`config.mk`:
```
export PLATFORM = asap7
export DESIGN_NAME = decode_stage
export DESIGN_NICKNAME = d
export VERILOG_FILES = /design/src/rtl/decode_pkg.sv /design/src/rtl/exec_unit.sv /design/src/rtl/decode_stage.sv
export SDC_FILE = /design/constraint.sdc
export NUM_CORES = 1
export LEC_CHECK = 0
export BUFFER_PORTS_ARGS = -buffer_cell BUFx2_ASAP7_75t_R
export CORE_UTILIZATION = 39
export CORNER = TC
export CTS_CLUSTER_DIAMETER = 30
export DETAILED_ROUTE_END_ITERATION = 10
export PLACE_DENSITY = 0.6
export SETUP_SLACK_MARGIN = 50.0
export SYNTH_ARGS = -nofsm -noshare
export SYNTH_HDL_FRONTEND = slang
export SYNTH_HIERARCHICAL = 1
export SYNTH_MINIMUM_KEEP_SIZE = 0
export SYNTH_SLANG_ARGS = --single-unit
```
`constraint.sdc`:
```
# times in ps, capacitances in fF
create_clock -name clk -period 780 [get_ports clk]
set_clock_uncertainty 15 [all_clocks]
set_input_delay 78 -clock clk [delete_from_list [all_inputs] [get_ports clk]]
set_output_delay 78 -clock clk [all_outputs]
set_load 2 [all_outputs]
```
`src/rtl/decode_pkg.sv`:
```
// Shared decode definitions: instruction field positions, EXT prefix match,
// ALU operation encoding and prefix FSM states.
package decode_pkg;

  localparam int BIT_YSEL = 12;
  localparam int BIT_U    = 10;
  localparam int OP_HI    = 9;
  localparam int OP_LO    = 8;
  localparam int BIT_ZX   = 7;
  localparam int BIT_SW   = 6;
  localparam int DST_HI   = 5;
  localparam int DST_LO   = 3;
  localparam int COND_HI  = 2;
  localparam int COND_LO  = 0;

  localparam int EXT_HI = 14;
  localparam int EXT_LO = 13;
  localparam logic [1:0] EXT_MATCH = 2'b01;
  localparam int PAYLOAD_W = 13;

  localparam logic [2:0] DST_IMM = 3'b100;

  // {u, op}: upper half is arithmetic, lower half is logic
  typedef enum logic [2:0] {
    ALU_AND = 3'b000,
    ALU_OR  = 3'b001,
    ALU_XOR = 3'b010,
    ALU_NOT = 3'b011,
    ALU_ADD = 3'b100,
    ALU_INC = 3'b101,
    ALU_SUB = 3'b110,
    ALU_DEC = 3'b111
  } alu_op_e;

  typedef enum logic {
    ST_IDLE    = 1'b0,
    ST_PENDING = 1'b1
  } state_e;

endpackage

```
`src/rtl/exec_unit.sv`:
```
// Combinational ALU and jump condition for compute instructions.
module exec_unit
  import decode_pkg::*;
#(
  parameter int WIDTH = 16
) (
  input  logic             y_sel,
  input  alu_op_e          alu_op,
  input  logic             zx,
  input  logic             sw,
  input  logic [2:0]       cond,
  input  logic [WIDTH-1:0] a,
  input  logic [WIDTH-1:0] d,
  input  logic [WIDTH-1:0] a_mem,
  output logic [WIDTH-1:0] result,
  output logic             jmp
);

  logic [WIDTH-1:0] y_raw;
  logic [WIDTH-1:0] x_sw;
  logic [WIDTH-1:0] y_sw;
  logic [WIDTH-1:0] x;
  logic             is_neg;
  logic             is_zero;

  assign y_raw = y_sel ? a_mem : a;
  assign x_sw  = sw ? y_raw : d;
  assign y_sw  = sw ? d : y_raw;
  assign x     = zx ? '0 : x_sw;

  always_comb begin
    result = '0;
    case (alu_op)
      ALU_AND: result = x & y_sw;
      ALU_OR:  result = x | y_sw;
      ALU_XOR: result = x ^ y_sw;
      ALU_NOT: result = ~x;
      ALU_ADD: result = x + y_sw;
      ALU_INC: result = x + WIDTH'(1);
      ALU_SUB: result = x - y_sw;
      ALU_DEC: result = x - WIDTH'(1);
      default: result = '0;
    endcase
  end

  // cond is {lt, eq, gt}; result is read as two's complement
  assign is_neg  = result[WIDTH-1];
  assign is_zero = (result == '0);
  assign jmp     = (cond[2] && is_neg) || (cond[1] && is_zero) ||
                   (cond[0] && !is_neg && !is_zero);

endmodule

```
`src/rtl/decode_stage.sv`:
```
// Single-entry decode/execute stage with valid/ready handshake and an
// optional EXT prefix that supplies the top bit of a following immediate.
module decode_stage
  import decode_pkg::*;
#(
  parameter int WIDTH     = 16,
  parameter bit PREFIX_EN = 1'b1
) (
  input  logic             clk,
  input  logic             rst,
  input  logic             flush,
  input  logic             in_valid,
  output logic             in_ready,
  input  logic [WIDTH-1:0] instruction,
  input  logic [WIDTH-1:0] a_reg,
  input  logic [WIDTH-1:0] d_reg,
  input  logic [WIDTH-1:0] a_mem_reg,
  output logic             out_valid,
  input  logic             out_ready,
  output logic [WIDTH-1:0] out,
  output logic [2:0]       dst,
  output logic             jmp,
  output logic             ext_drop
);

  logic                 out_valid_reg;
  logic [WIDTH-1:0]     out_reg;
  logic [2:0]           dst_reg;
  logic                 jmp_reg;
  logic                 ext_drop_reg;
  logic [PAYLOAD_W-1:0] ext_payload_reg;
  state_e               state_reg;

  logic             accept;
  logic             is_imm;
  logic             is_ext;
  logic             pending;
  logic [WIDTH-1:0] payload_wide;
  logic [WIDTH-1:0] imm_value;
  logic [WIDTH-1:0] alu_result;
  logic             alu_jmp;
  logic [WIDTH-1:0] out_next;
  logic [2:0]       dst_next;
  logic             jmp_next;

  assign in_ready = !out_valid_reg || out_ready;
  assign accept   = in_valid && in_ready && !flush;
  assign pending  = (state_reg == ST_PENDING);

  assign is_imm = !instruction[WIDTH-1];
  assign is_ext = PREFIX_EN && instruction[WIDTH-1] &&
                  (instruction[EXT_HI:EXT_LO] == EXT_MATCH);

  // Only the payload LSB survives the shift into the top bit after truncation
  assign payload_wide = {{(WIDTH-PAYLOAD_W){1'b0}}, ext_payload_reg};
  assign imm_value    = pending ? ((payload_wide << (WIDTH-1)) |
                                   {1'b0, instruction[WIDTH-2:0]})
                                : instruction;

  exec_unit #(
    .WIDTH (WIDTH)
  ) u_exec (
    .y_sel  (instruction[BIT_YSEL]),
    .alu_op (alu_op_e'({instruction[BIT_U], instruction[OP_HI:OP_LO]})),
    .zx     (instruction[BIT_ZX]),
    .sw     (instruction[BIT_SW]),
    .cond   (instruction[COND_HI:COND_LO]),
    .a      (a_reg),
    .d      (d_reg),
    .a_mem  (a_mem_reg),
    .result (alu_result),
    .jmp    (alu_jmp)
  );

  assign out_next = is_imm ? imm_value : alu_result;
  assign dst_next = is_imm ? DST_IMM : instruction[DST_HI:DST_LO];
  assign jmp_next = is_imm ? 1'b0 : alu_jmp;

  always_ff @(posedge clk) begin
    if (rst) begin
      out_valid_reg   <= 1'b0;
      out_reg         <= '0;
      dst_reg         <= '0;
      jmp_reg         <= 1'b0;
      ext_drop_reg    <= 1'b0;
      ext_payload_reg <= '0;
      state_reg       <= ST_IDLE;
    end else if (flush) begin
      out_valid_reg <= 1'b0;
      ext_drop_reg  <= 1'b0;
      state_reg     <= ST_IDLE;
    end else begin
      ext_drop_reg <= accept && !is_imm && !is_ext && pending;

      if (accept && !is_ext) begin
        out_valid_reg <= 1'b1;
        out_reg       <= out_next;
        dst_reg       <= dst_next;
        jmp_reg       <= jmp_next;
      end else if (out_ready) begin
        out_valid_reg <= 1'b0;
      end

      // An EXT never produces a beat; it only arms the prefix
      if (accept) begin
        if (is_ext) begin
          state_reg       <= ST_PENDING;
          ext_payload_reg <= instruction[PAYLOAD_W-1:0];
        end else begin
          state_reg <= ST_IDLE;
        end
      end
    end
  end

  assign out_valid = out_valid_reg;
  assign out       = out_reg;
  assign dst       = dst_reg;
  assign jmp       = jmp_reg;
  assign ext_drop  = ext_drop_reg;

endmodule

```
`asap7_excerpts/config.mk`:
```
# From asap7/config.mk (excerpt)
# The design's config.mk overrides what is set with ?=.
export DONT_USE_CELLS          = *x1p*_ASAP7* *xp*_ASAP7*
export DONT_USE_CELLS          += SDF* ICG*
export IO_PLACER_H             ?= M4
export IO_PLACER_V             ?= M5
export MIN_ROUTING_LAYER       ?= M2
export MIN_CLK_ROUTING_LAYER   ?= M4
export MAX_ROUTING_LAYER       ?= M7
```
`asap7_excerpts/tech.lef`:
```
# From asap7/lef/asap7_tech_1x_201209.lef (excerpt)
LAYER M1
  TYPE ROUTING ;
  DIRECTION VERTICAL ;
  PITCH 0.036 ;
  WIDTH 0.018 ;
END M1
LAYER M2
  TYPE ROUTING ;
  DIRECTION HORIZONTAL ;
  WIDTH 0.018 ;
  PITCH 0.045 0.036 ;
END M2
LAYER M3
  TYPE ROUTING ;
  DIRECTION VERTICAL ;
  PITCH 0.036 ;
  WIDTH 0.018 ;
END M3
LAYER M4
  TYPE ROUTING ;
  DIRECTION HORIZONTAL ;
  PITCH 0.048 ;
  WIDTH 0.024 ;
END M4
LAYER M5
  TYPE ROUTING ;
  DIRECTION VERTICAL ;
  PITCH 0.048 ;
  WIDTH 0.024 ;
END M5
LAYER M6
  TYPE ROUTING ;
  DIRECTION HORIZONTAL ;
  PITCH 0.064 ;
  WIDTH 0.032 ;
END M6
LAYER M7
  TYPE ROUTING ;
  DIRECTION VERTICAL ;
  PITCH 0.064 ;
  WIDTH 0.032 ;
  TYPE ROUTING ;
  DIRECTION VERTICAL ;
END M7
# From asap7/lef/asap7sc7p5t_28_R_1x_220121a.lef (excerpt)
SITE asap7sc7p5t
  CLASS CORE ;
  SIZE 0.054 BY 0.270 ;
END asap7sc7p5t
```
`asap7_excerpts/setRC.tcl`:
```
# From asap7/setRC.tcl (excerpt)
# kohm/um and fF/um, for estimates until the routed wires are extracted.
set_layer_rc -layer M2 -resistance 4.62311E-02 -capacitance 1.84542E-01
set_layer_rc -layer M3 -resistance 3.63251E-02 -capacitance 1.53955E-01
set_layer_rc -layer M4 -resistance 2.03083E-02 -capacitance 1.89434E-01
set_layer_rc -layer M5 -resistance 1.93005E-02 -capacitance 1.71593E-01
set_layer_rc -layer M6 -resistance 1.18619E-02 -capacitance 1.76146E-01
set_layer_rc -layer M7 -resistance 1.25311E-02 -capacitance 1.47030E-01
set_wire_rc -signal -resistance 3.23151E-02 -capacitance 1.73323E-01
set_wire_rc -clock -resistance 5.13971E-02 -capacitance 1.44549E-01
```
`asap7_excerpts/cells.lib`:
```
/* Excerpt of the cell library that the flow read, with its values unchanged. It holds, for a
   selection of cell families, the type with the most total area after synthesis of the first run.
   Some cells of the worst setup path after layout of the first run are included. Delay tables are
   given for some arcs of that path, cut to the rows and columns near its slews and loads. Where
   several tables fit an arc's edges, the slowest sets its delay; tables that set no delay on this
   path are left out. All files have the units and conditions of the first. Everything else is left
   out. */
/* asap7/lib/NLDM/asap7sc7p5t_AO_RVT_TT_nldm_211120.lib.gz */
library (asap7sc7p5t_AO_RVT_TT_nldm_211120) {
  delay_model : table_lookup;
  capacitive_load_unit (1,ff);
  leakage_power_unit : "1pW";
  time_unit : "1ps";
  voltage_unit : "1V";
  input_threshold_pct_fall : 50;
  input_threshold_pct_rise : 50;
  nom_temperature : 25;
  nom_voltage : 0.7;
  output_threshold_pct_fall : 50;
  output_threshold_pct_rise : 50;
  slew_lower_threshold_pct_fall : 10;
  slew_lower_threshold_pct_rise : 10;
  slew_upper_threshold_pct_fall : 90;
  slew_upper_threshold_pct_rise : 90;
  operating_conditions (PVT_0P7V_25C) {
    process : 1;
    temperature : 25;
    voltage : 0.7;
  }
  lu_table_template (delay_template_7x7_x1) {
    variable_1 : input_net_transition;
    variable_2 : total_output_net_capacitance;
  }
  cell (AO21x1_ASAP7_75t_R) {
    area : 0.08748;
    leakage_power () {
      value : 121.333;
    }
    pin (Y) {
      direction : output;
      function : "(A1 * A2) + (B)";
      timing () {
        related_pin : "A2";
        timing_sense : positive_unate;
        timing_type : combinational;
        cell_fall (delay_template_7x7_x1) {
          index_1 ("20, 40, 80");
          index_2 ("1.44, 2.88, 5.76");
          values ( \
            "26.3504, 31.5679, 41.2373", \
            "31.4172, 36.8163, 46.514", \
            "38.3814, 43.853, 53.7463" \
          );
        }
      }
    }
    pin (A1) {
      direction : input;
      capacitance : 0.556025;
    }
    pin (A2) {
      direction : input;
      capacitance : 0.57002;
    }
    pin (B) {
      direction : input;
      capacitance : 0.570737;
    }
  }
}
/* asap7/lib/NLDM/asap7sc7p5t_INVBUF_RVT_TT_nldm_220122.lib.gz */
library (asap7sc7p5t_INVBUF_RVT_TT_nldm_211120) {
  lu_table_template (delay_template_7x7_x1) {
    variable_1 : input_net_transition;
    variable_2 : total_output_net_capacitance;
  }
  cell (INVx1_ASAP7_75t_R) {
    area : 0.04374;
    pin (Y) {
      direction : output;
      function : "!A";
      timing () {
        related_pin : "A";
        timing_sense : negative_unate;
        timing_type : combinational;
        cell_rise (delay_template_7x7_x1) {
          index_1 ("40, 80");
          index_2 ("1.44, 2.88, 5.76");
          values ( \
            "20.6986, 28.2361, 39.9619", \
            "28.1233, 38.7407, 54.3196" \
          );
        }
      }
    }
    pin (A) {
      direction : input;
      capacitance : 0.619928;
    }
  }
}
/* asap7/lib/NLDM/asap7sc7p5t_OA_RVT_TT_nldm_211120.lib.gz */
library (asap7sc7p5t_OA_RVT_TT_nldm_211120) {
  cell (OA211x2_ASAP7_75t_R) {
    area : 0.11664;
    leakage_power () {
      value : 158.446;
    }
    pin (Y) {
      direction : output;
      function : "(A1 * B * C) + (A2 * B * C)";
    }
    pin (A1) {
      direction : input;
      capacitance : 0.488092;
    }
    pin (A2) {
      direction : input;
      capacitance : 0.516908;
    }
    pin (B) {
      direction : input;
      capacitance : 0.393812;
    }
    pin (C) {
      direction : input;
      capacitance : 0.404454;
    }
  }
}
/* asap7/lib/NLDM/asap7sc7p5t_SEQ_RVT_TT_nldm_220123.lib */
library (asap7sc7p5t_SEQ_RVT_TT_nldm_220123) {
  cell (DFFHQNx1_ASAP7_75t_R) {
    area : 0.2916;
    leakage_power () {
      value : 229.737;
    }
    pin (QN) {
      direction : output;
      function : "IQN";
    }
    pin (CLK) {
      direction : input;
      capacitance : 0.474736;
    }
    pin (D) {
      direction : input;
      capacitance : 0.558822;
    }
    ff (IQN,IQNN) {
      clocked_on : "CLK";
      next_state : "!D";
    }
  }
}
/* asap7/lib/NLDM/asap7sc7p5t_SIMPLE_RVT_TT_nldm_211120.lib.gz */
library (asap7sc7p5t_SIMPLE_RVT_TT_nldm_211120) {
  lu_table_template (delay_template_7x7_x1) {
    variable_1 : input_net_transition;
    variable_2 : total_output_net_capacitance;
  }
  cell (AND2x2_ASAP7_75t_R) {
    area : 0.08748;
    leakage_power () {
      value : 149.786;
    }
    pin (Y) {
      direction : output;
      function : "(A * B)";
    }
    pin (A) {
      direction : input;
      capacitance : 0.483326;
    }
    pin (B) {
      direction : input;
      capacitance : 0.526322;
    }
  }
  cell (AND4x1_ASAP7_75t_R) {
    area : 0.10206;
    pin (Y) {
      direction : output;
      function : "(A * B * C * D)";
      timing () {
        related_pin : "B";
        timing_sense : positive_unate;
        timing_type : combinational;
        cell_rise (delay_template_7x7_x1) {
          index_1 ("5, 10, 20");
          index_2 ("0.72, 1.44, 2.88");
          values ( \
            "27.9987, 32.177, 39.1535", \
            "29.0644, 33.2194, 40.2012", \
            "31.2459, 35.3909, 42.3627" \
          );
        }
      }
    }
    pin (A) {
      direction : input;
      capacitance : 0.59462;
    }
    pin (B) {
      direction : input;
      capacitance : 0.552521;
    }
    pin (C) {
      direction : input;
      capacitance : 0.549304;
    }
    pin (D) {
      direction : input;
      capacitance : 0.567779;
    }
  }
  cell (FAx1_ASAP7_75t_R) {
    area : 0.20412;
    pin (CON) {
      direction : output;
      function : "(!A * !B) + (!A * !CI) + (!B * !CI)";
      timing () {
        related_pin : "B";
        timing_sense : negative_unate;
        timing_type : combinational;
        when : "(!A * CI)";
        cell_rise (delay_template_7x7_x1) {
          index_1 ("10, 20, 40");
          index_2 ("1.44, 2.88");
          values ( \
            "27.8644, 39.2851", \
            "31.0582, 42.4856", \
            "37.3889, 48.8179" \
          );
        }
      }
    }
    pin (SN) {
      direction : output;
      function : "(A * B * !CI) + (A * !B * CI) + (!A * B * CI) + (!A * !B * !CI)";
    }
    pin (A) {
      direction : input;
      capacitance : 1.82696;
    }
    pin (B) {
      direction : input;
      capacitance : 1.99671;
    }
    pin (CI) {
      direction : input;
      capacitance : 1.49446;
    }
  }
  cell (NOR2x1_ASAP7_75t_R) {
    area : 0.08748;
    pin (Y) {
      direction : output;
      function : "(!A * !B)";
      timing () {
        related_pin : "B";
        timing_sense : negative_unate;
        timing_type : combinational;
        cell_fall (delay_template_7x7_x1) {
          index_1 ("10, 20, 40, 80");
          index_2 ("0.72, 1.44, 2.88");
          values ( \
            "9.06089, 11.5417, 16.4448", \
            "11.6821, 14.8341, 19.867", \
            "15.2783, 19.5744, 26.2043", \
            "20.1884, 25.9605, 35.1044" \
          );
        }
      }
    }
    pin (A) {
      direction : input;
      capacitance : 1.00136;
    }
    pin (B) {
      direction : input;
      capacitance : 1.01718;
    }
  }
  cell (OR2x2_ASAP7_75t_R) {
    area : 0.08748;
    pin (Y) {
      direction : output;
      function : "(A) + (B)";
      timing () {
        related_pin : "B";
        timing_sense : positive_unate;
        timing_type : combinational;
        cell_fall (delay_template_7x7_x1) {
          index_1 ("5, 10, 20");
          index_2 ("1.44, 2.88, 5.76");
          values ( \
            "22.7402, 26.1801, 31.8515", \
            "24.0987, 27.5225, 33.2169", \
            "27.3217, 30.7461, 36.4453" \
          );
        }
      }
    }
    pin (A) {
      direction : input;
      capacitance : 0.506717;
    }
    pin (B) {
      direction : input;
      capacitance : 0.520764;
    }
  }
}
```
The excerpt's cells in the synthesized netlist of the first run
cells by type
  cell type                      number  area (um2)
  DFFHQNx1                       24      6.998
  OA211x2                        51      5.949
  AO21x1                         65      5.686
  AND2x2                         64      5.599
  INVx1                          72      3.149
  NOR2x1                         32      2.799
  OR2x2                          24      2.100
  AND4x1                         14      1.429
  FAx1                           2       0.408
  types not in the excerpt (42)  360     42.180
  all cells                      708     76.297

Slew, load and delay along the final worst setup path of the first run
Loads are pin plus wire capacitance. Wire resistance can move a delay away from a plain table lookup.

start of the path
  path type = input port to flip-flop
  input arrival = 78.0 ps

arc by arc
  cell type  arc     edges       wire delay to the input (ps)  input slew (ps)  fanout  output load (fF)  arc delay (ps)
  BUFx2      A->Y    rise->rise  0.1                           0.2              9       8.09              26.7
  BUFx3      A->Y    rise->rise  5.2                           45.4             8       6.64              34.2
  NAND2x1    A->Y    rise->fall  0.3                           25.1             2       0.91              12.0
  OA211x2    B->Y    fall->fall  0.1                           11.2             1       0.73              35.2
  AO21x1     B->Y    fall->fall  0.1                           13.5             2       1.66              26.8
  OR2x2      B->Y    fall->fall  0.1                           16.3             3       2.44              28.4
  OA21x2     B->Y    fall->fall  0.2                           15.4             1       2.17              22.1
  FAx1       B->CON  fall->rise  0.2                           14.0             2       2.77              39.6
  FAx1       A->CON  rise->fall  0.2                           67.8             2       1.71              34.1
  INVx1      A->Y    fall->rise  0.2                           41.5             3       3.11              29.5
  NOR2x1     B->Y    rise->fall  0.3                           36.4             1       0.64              14.2
  AO32x1     A3->Y   fall->fall  0.1                           16.5             1       0.65              32.7
  OA21x2     A1->Y   fall->fall  0.0                           11.8             4       3.82              30.7
  OR5x1      B->Y    fall->fall  0.4                           20.0             4       4.66              62.3
  AO21x1     A2->Y   fall->fall  0.5                           45.9             2       1.81              33.8
  NAND2x1    A->Y    fall->rise  0.1                           18.1             1       0.93              15.9
  AO211x2    A1->Y   rise->rise  0.1                           16.5             2       2.01              32.0
  AND5x2     C->Y    rise->rise  0.1                           15.8             2       1.66              40.9
  AND3x1     A->Y    rise->rise  0.1                           17.4             1       1.13              27.4
  OA31x2     A3->Y   rise->rise  0.1                           16.2             1       0.60              26.0
  AND4x1     B->Y    rise->rise  0.0                           10.0             1       0.69              28.9
  OA21x2     A2->Y   rise->rise  0.1                           15.3             1       0.64              21.6

end of the path
  data arrival time = 741.3 ps
  required time = 807.1 ps
  slack = 65.8 ps

==> results of run 1 <==
## per-stage QoR
stage                     instance area, um2  hold slack, ps
after floorplan                         76.8            48.4
after global placement                  83.2            50.4
after detailed placement                83.2            50.4
after CTS                               83.7            19.3
after global routing                    83.7            19.2
final                                   83.7            18.7
## report_power, final
| part | switching (mW) | total [mW] | internal (mW) |
|---|---|---|---|
| registers | 0.000657 | 0.0397 | 0.0391 |
| logic | 0.0739 | 0.146 | 0.0724 |
| clock network | 0.0113 | 0.0207 | 0.00936 |
## logic make-up (layout without fill, tap and decap cells)
family,after synthesis,after routing,share of synthesized area [%]
XOR/XNOR,26,26,5.50
AND/OR/NAND/NOR,285,285,34.8
buffers and inverters,125,187,9.98
adder cells (fa/ha/maj),16,16,2.94
AO/OA/AOI/OAI,232,232,37.6
flip-flops,24,24,9.17
## Yosys cell counts, types with 2 or more instances
cell type  count  area share [%]
INVx2          3            0.23
OR4x1         15             2.0
OR2x2         24             2.8
OR3x1         48             5.5
DFFHQNx1      24             9.2
NAND2x1       48             5.5
XNOR2x1        2            0.46
AO32x1         6            0.92
NOR2x1        32             3.7
AND2x2        64             7.3
OA21x2        39             5.2
AO21x1        65             7.5
AOI211x1       8             1.8
OA33x2         2            0.38
OAI21x1       11             1.7
NOR3x1         6             1.3
AOI221x1       2            0.54
OA222x2        3            0.69
XOR2x2         6             1.3
AO31x2         8             2.4
AO211x2       10             3.1
OA22x2         2            0.38
BUFx2         35             3.3
OR5x1          2            0.31
AND4x1        14             1.9
FAx1           2            0.54
AOI21x1        5            0.76
MAJx2         14             2.4
AND5x1         2            0.31
INVx1         72             4.1
AOI22x1        2            0.38
OA211x2       51             7.8
AO221x1        5            0.96
XNOR2x2       18             3.8
OA31x2         6             1.7
BUFx3          6            0.69
OR3x2          2            0.27
AND3x1        18             2.1
AO22x1         3            0.52
BUFx6f         7             1.3
NAND3x1        5             1.1
OAI22x1        2            0.38
## worst min path at each step
stage | cells past startpoint | startpoint | slack, ps | endpoint
2_1_floorplan | 2 | pending | 48 | ext_drop
3_3_place_gp | 2 | pending | 50 | ext_drop
3_5_place_dp | 2 | pending | 50 | ext_drop
4_1_cts | 2 | rst | 19 | pending
5_1_grt | 2 | rst | 19 | pending
6_report | 2 | rst | 19 | pending
## what timing repair did
item                       in CTS  in global routing
setup endpoints to repair       0                  1
gates resized for setup         0                  0
setup buffers                   0                  1
## per-layer routing
layer	global-route usage, %	routed length [um]	share of wire [%]
M2	22.1	820	44
M4	1.86	175	9.3
M6	0	0	0
M3	16.4	864	46
M5	0.816	20	1.1
M7	0	0	0
## final cells by class
class | instances | area, um2
tap | 102 | 2.97
multi-input combinational | 559 | 61.9
inverter | 76 | 3.40
clock buffer | 4 | 0.423
sequential | 24 | 7.00
timing repair buffer | 107 | 8.09
fill | 1052 | 108
==> out/qor.csv, run 1 <==
stage;metric;value;unit
route;total wire length;1880;um
yosys;library cells used by synthesis;51;
global_route;first-pass GRT wire length;2940;um
timing;Fin. Hold Viols;0;
worst_setup_path;CP Data Required Time;807;ps
worst_setup_path;startpoint types;input pin;
worst_setup_path;Worst path slowest cell;OR5x1;
cts;H-tree levels;1;
worst_setup_path;CP max stage delay;62;ps
floorplanning;core area;192;um2
placement;HPWL reported at the end of detailed placement;1550;um
worst_setup_path;critical path class;in2reg;
power;VDD IR max;590;uV
floorplanning;full die area;256;um2
timing;Final Critical Period;714;ps
cts;Reg clk slew, reported paths;28;ps
route;Antenna Violating Nets Remaining;0;
yosys;Seq/Total Area, Yosys;9.17;%
timing;fmax;1.40;GHz
worst_setup_path;CP Cell Sequence;BUFx2, BUFx3, NAND2x1, OA211x2, AO21x1, OR2x2, OA21x2, FAx1, FAx1, INVx1, NOR2x1, AO32x1, OA21x2, OR5x1, AO21x1, NAND2x1, AO211x2, AND5x2, AND3x1, OA31x2, AND4x1, OA21x2;
timing;setup ws final;65.8;ps
route;WL/cell;2.16;um
global_route;Overflow after GRT;0;
worst_setup_path;most frequent CP cell;OA21x2;
floorplanning;Ports;92;
route;Post-route DRC;0;
final_layout;final std cells w/o fill;872;
floorplanning;chip width;16.0;um
worst_setup_path;crit path max fanout;9;
power;pwr dens;2470;nW/um2
timing;Rel. slew slack;62.2;%
worst_setup_path;CP Capture Type;flip-flop;
global_route;via count of the first global-routing pass;5884;
timing;crit share post-route;91.6;%
floorplanning;starting density of the core;39.8;%
cts;Clk Latency, worst-skew pair;55;ps
cts;CTS tree;done;
cts;CTS Sinks;24;
power;Overall Power;0.207;mW
yosys;synthesized area;76.3;um2
worst_setup_path;stages on the worst setup path;22;
floorplanning;# rows;51;
final_layout;area grow syn2layout;9.77;%
final_layout;most frequent cells in the layout;BUFx2 (91), INVx1 (72), AO21x1 (65);
worst_setup_path;Worst Path Buf+Inv;3;
timing;Worst Tran Pin Value;121;ps
placement;pre-CTS setup slack;5.58;ps
timing;Final Setup Violations;0;
yosys;Yosys warning count;33;
timing;unrepaired setup endpoints after global routing;false;
floorplanning;Die Y;16.0;um
placement;PortBufs;91;
placement;cell total after placement;867;
min_path;HP Class;in2reg;
worst_setup_path;family with the most delay on the worst path;compound AO/OA/AOI/OAI gates;
cts;CTS Root Cell;BUFx4;
worst_setup_path;R2R Path End;out[15];
route;DR vias/cell;7.63;
final_layout;fin nets;842;
worst_setup_path;worst r2r src;out_valid;
worst_setup_path;flop2flop setup slack;519;ps
placement;Final Wtd Congestion;0.589;
yosys;Seq cells post-synth;24;
final_layout;fin util;43.7;%
yosys;Gate Count Post-Synth;708;
yosys;Synth async-reset ratio;0;%
timing;count of pins over their slew limit;0;
final_layout;n_diodes;0;
route;via count;6654;
cts;Hold Buf Count CTS;0;
final_layout;share of layout cells above drive strength 1;48.3;%
worst_setup_path;Critical Path End;jmp;
worst_setup_path;Critical Path AT;741;ps
timing;Final TNS setup;0;ps
final_layout;commonest non-fill, non-tap cell in the layout;BUFx2;
outcome;status;finished, final reports clean;
global_route;GRT Util Overall;8.54;%
cts;clock tree buffer depth;2;
final_layout;max reg flops;16;
worst_setup_path;FF-to-FF path depth;4;
cts;number of buffers created by CTS;3;
route;1st-iter DRT viols;244;
worst_setup_path;crit path launch;instruction[12];
global_route;largest net degree at the start of global routing;45;
yosys;synthesized area per cell;0.108;um2
power;Pleak;65.7;nW
yosys;Synth Flop Type;DFFHQNx1;
route;router iterations before antenna repair;4;
flow_run;Max Cap Violations;0;
yosys;Syn Nets;779;
No activity file was read; power rests on OpenSTA's default activity.
==> inputs of run 2 (changes only) <==
CORE_UTILIZATION = 34   (was 39)
PLACE_DENSITY = 0.54   (was 0.6)
==> run 2 against run 1 <==
Compared with the run above:
- final cell count increased by 1.0%
- power decreased by 0.33%
- via count shrank 4.8%
- largest power group unchanged
- highest routed layer unchanged
==> out/qor.csv, run 2 (synthesized netlist as in run 1, its figures left out) <==
stage;metric;value;unit;change
outcome;status;finished, final reports clean;;unchanged
power;Pleak;65.9;nW;was 65.7 nW
placement;PortBufs;91;;unchanged
flow_run;Max Cap Violations;0;;unchanged
final_layout;commonest non-fill, non-tap cell in the layout;BUFx2;;unchanged
floorplanning;# rows;55;;was 51
final_layout;n_diodes;0;;unchanged
global_route;largest net degree at the start of global routing;47;;was 45
worst_setup_path;Worst Path Buf+Inv;3;;unchanged
timing;unrepaired setup endpoints after global routing;false;;unchanged
timing;Fin. Hold Viols;0;;unchanged
timing;Worst Tran Pin Value;124;ps;was 121 ps
route;total wire length;1860;um;was 1880 um
power;Overall Power;0.206;mW;was 0.207 mW
timing;count of pins over their slew limit;0;;unchanged
floorplanning;Die Y;17.0;um;was 16.0 um
cts;CTS Sinks;24;;unchanged
floorplanning;core area;221;um2;was 192 um2
cts;Clk Latency, worst-skew pair;53;ps;was 55 ps
timing;Fin Hold WS;21.9;ps;was 18.7 ps
power;VDD IR max;946;uV;was 590 uV
timing;Final Critical Period;702;ps;was 714 ps
route;Antenna Violating Nets Remaining;0;;unchanged
floorplanning;Ports;92;;unchanged
cts;post-CTS setup buffers;0;;unchanged
route;via count;6335;;was 6654
cts;H-tree levels;1;;unchanged
worst_setup_path;Critical Path AT;730;ps;was 741 ps
placement;pre-CTS setup slack;13.8;ps;was 5.58 ps
cts;Gates resized, CTS repair;0;;unchanged
worst_setup_path;family with the most delay on the worst path;compound AO/OA/AOI/OAI gates;;unchanged
worst_setup_path;worst r2r src;out_valid;;unchanged
final_layout;max reg flops;16;;unchanged
final_layout;fin util;38.0;%;was 43.7%
worst_setup_path;CP Data Required Time;808;ps;was 807 ps
worst_setup_path;most frequent CP cell;OA21x2;;unchanged
timing;crit share post-route;90.0;%;was 91.6%
worst_setup_path;critical path class;in2reg;;unchanged
worst_setup_path;CP max stage delay;63;ps;was 62 ps
timing;setup ws final;78.1;ps;was 65.8 ps
min_path;HP Class;in2reg;;unchanged
timing;Final Setup Violations;0;;unchanged
timing;Final TNS setup;0;ps;unchanged
route;Post-route DRC;0;;unchanged
worst_setup_path;Worst path slowest cell;OR5x1;;unchanged
cts;clock tree buffer depth;2;;unchanged
worst_setup_path;CP Cell Sequence;BUFx2, BUFx3, NAND2x1, OA211x2, AO21x1, OR2x2, OA21x2, FAx1, FAx1, INVx1, NOR2x1, AO32x1, OA21x2, OR5x1, AO21x1, NAND2x1, AO211x2, AND5x2, AND3x1, OA31x2, AND4x1, OA21x2;;unchanged
min_path;Hold Startpoint;rst;;unchanged
route;DR vias/cell;7.19;;was 7.63
final_layout;most frequent cells in the layout;BUFx2 (91), INVx1 (72), AO21x1 (65);;unchanged
global_route;Overflow after GRT;0;;unchanged
cts;CTS Root Cell;BUFx4;;unchanged
floorplanning;starting density of the core;34.5;%;was 39.8%
route;WL/cell;2.11;um;was 2.16 um
timing;fmax;1.42;GHz;was 1.40 GHz
cts;CTS tree;done;;unchanged
worst_setup_path;crit path launch;instruction[12];;unchanged
global_route;GRT Util Overall;7.63;%;was 8.54%
placement;HPWL reported at the end of detailed placement;1530;um;was 1550 um
global_route;via count of the first global-routing pass;5665;;was 5884
cts;Hold Buf Count CTS;0;;unchanged
cts;Reg clk slew, reported paths;26;ps;was 28 ps
final_layout;area grow syn2layout;10.2;%;was 9.77%
floorplanning;full die area;288;um2;was 256 um2
worst_setup_path;crit path max fanout;9;;unchanged
placement;Final Wtd Congestion;0.563;;was 0.589
cts;number of buffers created by CTS;3;;unchanged
route;router iterations before antenna repair;3;;was 4
power;pwr dens;2450;nW/um2;was 2470 nW/um2
final_layout;fin nets;843;;was 842
final_layout;share of layout cells above drive strength 1;48.4;%;was 48.3%
worst_setup_path;CP Capture Type;flip-flop;;unchanged
worst_setup_path;startpoint types;input pin;;unchanged
route;1st-iter DRT viols;160;;was 244
timing;Rel. slew slack;61.2;%;was 62.2%
floorplanning;chip width;17.0;um;was 16.0 um
global_route;first-pass GRT wire length;2900;um;was 2940 um
run 2: cell types whose count changed in the layout (fill, tap and decap cells not counted):
cell   change
BUFx3      +1
run 2: layer usage:
layer	global-route usage [%]	vias up	routed length (um)
M7	0	-	0
M2	20.8	3390	889
M4	1.99	18	167
M3	13.8	273	797
M1	-	2654	-
M6	0	0	0
M5	0.527	0	8
run 2: layout make-up:
type,instances,area [um2]
timing repair buffer,108,8.18
multi-input combinational,559,61.9
tap,110,3.21
fill,1171,137
inverter,76,3.40
clock buffer,4,0.423
sequential,24,7.00
run 2: worst register-to-register path: stages, from the launching register on:
cell	delay [ps]
DFFHQNx1	64
NOR2x2	22
OR3x2	70
OR4x1	49
OA211x2	36
run 2: report_power, final:
part / internal (mW) / leakage, nW / switching [mW] / total [mW]
registers: 0.0391 / 5.36 / 0.000626 / 0.0397
clock network: 0.00936 / 0.495 / 0.0114 / 0.0208
logic: 0.0723 / 60.1 / 0.0733 / 0.146
total: 0.121 / 65.9 / 0.0854 / 0.206
run 2: path summary, 6_finish.rpt:
check	to	slack, ps	cells past startpoint
worst min-delay path	pending	22	2
worst min register to register	ext_drop	52	2
worst max register to register	out[15]	522	4
worst max-delay path	jmp	78	22
run 2: stage by stage:
| stage | instances | area (um2) |
|---|---|---|
| 5_1_grt | 881 | 84.1 |
| 6_report | 881 | 84.1 |
| 2_1_floorplan | 708 | 76.8 |
| 4_1_cts | 881 | 84.1 |
| 3_5_place_dp | 877 | 83.6 |
| 3_3_place_gp | 877 | 83.6 |
==> inputs of run 3 (changes only) <==
RECOVER_POWER = 50   (was default)
==> run 3 against run 2 <==
Compared with the run above:
- global-route usage did not move
- design area about the same
- flip-flop and latch count did not move
- sequential power about the same
- critical endpoint unchanged
- highest routed layer unchanged
- combinational power about the same
- worst setup slack gained 1.3 ps
- via count is 0.27% higher
- sequential share of layout area hardly changed
- power is essentially flat
- register-to-register slack worse by 26 ps
- count of clock-buffer cells in the layout did not move
==> out/qor.csv, run 3 (synthesized netlist as in run 1, its figures left out) <==
stage;metric;value;unit;change
outcome;status;finished, final reports clean;;unchanged
route;DR vias/cell;7.21;;was 7.19
cts;number of buffers created by CTS;3;;unchanged
global_route;largest net degree at the start of global routing;47;;unchanged
placement;Final Wtd Congestion;0.563;;unchanged
timing;Final Setup Violations;0;;unchanged
global_route;M2 usage;20.8;%;unchanged
cts;clock tree buffer depth;2;;unchanged
route;router iterations before antenna repair;3;;unchanged
global_route;GRT busiest layer;M2;;unchanged
floorplanning;chip width;17.0;um;unchanged
route;M2 wire length;882;um;was 889 um
cts;H-tree levels;1;;unchanged
final_layout;fin nets;843;;unchanged
floorplanning;Ports;92;;unchanged
route;1st-iter DRT viols;154;;was 160
timing;Rel. slew slack;49.6;%;was 61.2%
power;internal power;0.121;mW;about the same
floorplanning;full die area;288;um2;unchanged
timing;fmax;1.43;GHz;was 1.42 GHz
timing;Final TNS setup;0;ps;unchanged
final_layout;area grow syn2layout;10.1;%;was 10.2%
cts;CTS tree;done;;unchanged
floorplanning;# rows;55;;unchanged
power;pwr dens;2450;nW/um2;about the same
route;WL/cell;2.12;um;was 2.11 um
worst_setup_path;startpoint types;input pin;;unchanged
cts;Hold Buf Count CTS;0;;unchanged
route;Post-route DRC;0;;unchanged
placement;cell total after placement;877;;unchanged
cts;Gates resized, CTS repair;0;;unchanged
min_path;HP Class;in2reg;;unchanged
final_layout;n_diodes;0;;unchanged
power;sequential share of power;19.3;%;about the same
cts;Clk Latency, worst-skew pair;53;ps;about the same
final_layout;fin util;38.0;%;about the same
route;WL M3;803;um;was 797 um
cts;CTS Root Cell;BUFx4;;unchanged
timing;count of pins over their slew limit;0;;unchanged
route;wire length on M4;172;um;was 167 um
final_layout;share of layout cells above drive strength 1;48.1;%;was 48.4%
worst_setup_path;critical path class;in2reg;;unchanged
final_layout;max reg flops;16;;unchanged
power;NetSw;0.0853;mW;was 0.0854 mW
cts;Reg clk slew, reported paths;26;ps;about the same
worst_setup_path;CP Data Required Time;810;ps;was 808 ps
timing;Fin. Hold Viols;0;;unchanged
global_route;first-pass GRT wire length;2900;um;unchanged
floorplanning;core area;221;um2;unchanged
global_route;via count of the first global-routing pass;5665;;unchanged
power;Sw Ratio;41.4;%;about the same
worst_setup_path;Critical Path AT;730;ps;about the same
global_route;GRT Util Overall;7.63;%;unchanged
power;Pleak;65.9;nW;about the same
timing;unrepaired setup endpoints after global routing;false;;unchanged
power;clock power share;10.0;%;was 10.1%
flow_run;Max Cap Violations;0;;unchanged
floorplanning;Die Y;17.0;um;unchanged
timing;crit share post-route;89.8;%;was 90.0%
worst_setup_path;CP Capture Type;flip-flop;;unchanged
global_route;M3 usage;13.8;%;unchanged
power;Comb pwr share;70.7;%;about the same
timing;Worst Tran Pin Value;161;ps;was 124 ps
worst_setup_path;crit path max fanout;9;;unchanged
placement;HPWL reported at the end of detailed placement;1530;um;unchanged
final_layout;most frequent cells in the layout;BUFx2 (91), INVx1 (73), AO21x1 (65);;was BUFx2 (91), INVx1 (72), AO21x1 (65)
placement;PortBufs;91;;unchanged
final_layout;commonest non-fill, non-tap cell in the layout;BUFx2;;unchanged
global_route;M4 usage;1.99;%;unchanged
timing;Final Critical Period;701;ps;was 702 ps
floorplanning;starting density of the core;34.5;%;unchanged
route;Antenna Violating Nets Remaining;0;;unchanged
power;VDD IR max;949;uV;was 946 uV
route;via count;6352;;was 6335
cts;post-CTS setup buffers;0;;unchanged
route;total wire length;1870;um;was 1860 um
cts;CTS Sinks;24;;unchanged
global_route;Overflow after GRT;0;;unchanged
final_layout;final std cells w/o fill;881;;unchanged
## run 3: changes by cell type in the layout (fill, tap and decap cells not counted)
cell | before | now
OR3x1 | 48 | 49
INVx1 | 72 | 73
OR3x2 | 2 | 1
INVx2 | 3 | 2
## run 3: metrics by stage
stage	total power, mW	cell area (um2)	hold WS (ps)	setup WS [ps]
after detailed placement	0.187	83.6	51.8	13.8
after floorplan	0.168	76.8	48.4	50.7
after global routing	0.215	84.0	20.5	55.1
after global placement	0.187	83.6	52.4	18.1
after CTS	0.207	84.1	21.8	77.3
final	0.206	84.0	21.6	79.4
## run 3: routing by layer
layer  vias up  part of all wire [%]
M7           -                     0
M6           0                     0
M5           0                  0.38
M4          16                   9.2
M3         276                    43
M2        3406                    47
M1        2654                     -
## run 3: power groups by stage
stage	logic [mW]	clock network, mW	registers, mW
after floorplan	0.127	0	0.0412
after global placement	0.145	0	0.0412
after detailed placement	0.146	0	0.0413
after CTS	0.146	0.0210	0.0397
after global routing	0.153	0.0222	0.0398
final	0.146	0.0207	0.0397
## run 3: worst paths after layout
path                   start  endpoint  slack [ps]  cells after the start
min reg2reg          pending  ext_drop          53                      2
max reg2reg        out_valid   out[15]         496                      4
max          instruction[12]       jmp          79                     22
min                      rst   pending          22                      2
## run 3: final cells by class
| class | instances | area [um2] |
|---|---|---|
| timing repair buffer | 108 | 8.18 |
| fill | 1173 | 137 |
| clock buffer | 4 | 0.423 |
| multi-input combinational | 559 | 61.8 |
| sequential | 24 | 7.00 |
| inverter | 76 | 3.38 |
| tap | 110 | 3.21 |
## run 3: critical path: stages
cell     delay [ps]
BUFx2            25
BUFx3            33
NAND2x1          12
OA211x2          35
AO21x1           27
OR2x2            28
OA21x2           22
FAx1             38
FAx1             30
INVx1            28
NOR2x1           14
AO32x1           33
OA21x2           31
OR5x1            63
AO21x1           33
NAND2x1          16
AO211x2          31
AND5x2           41
AND3x1           28
OA31x2           26
AND4x1           29
OA21x2           21
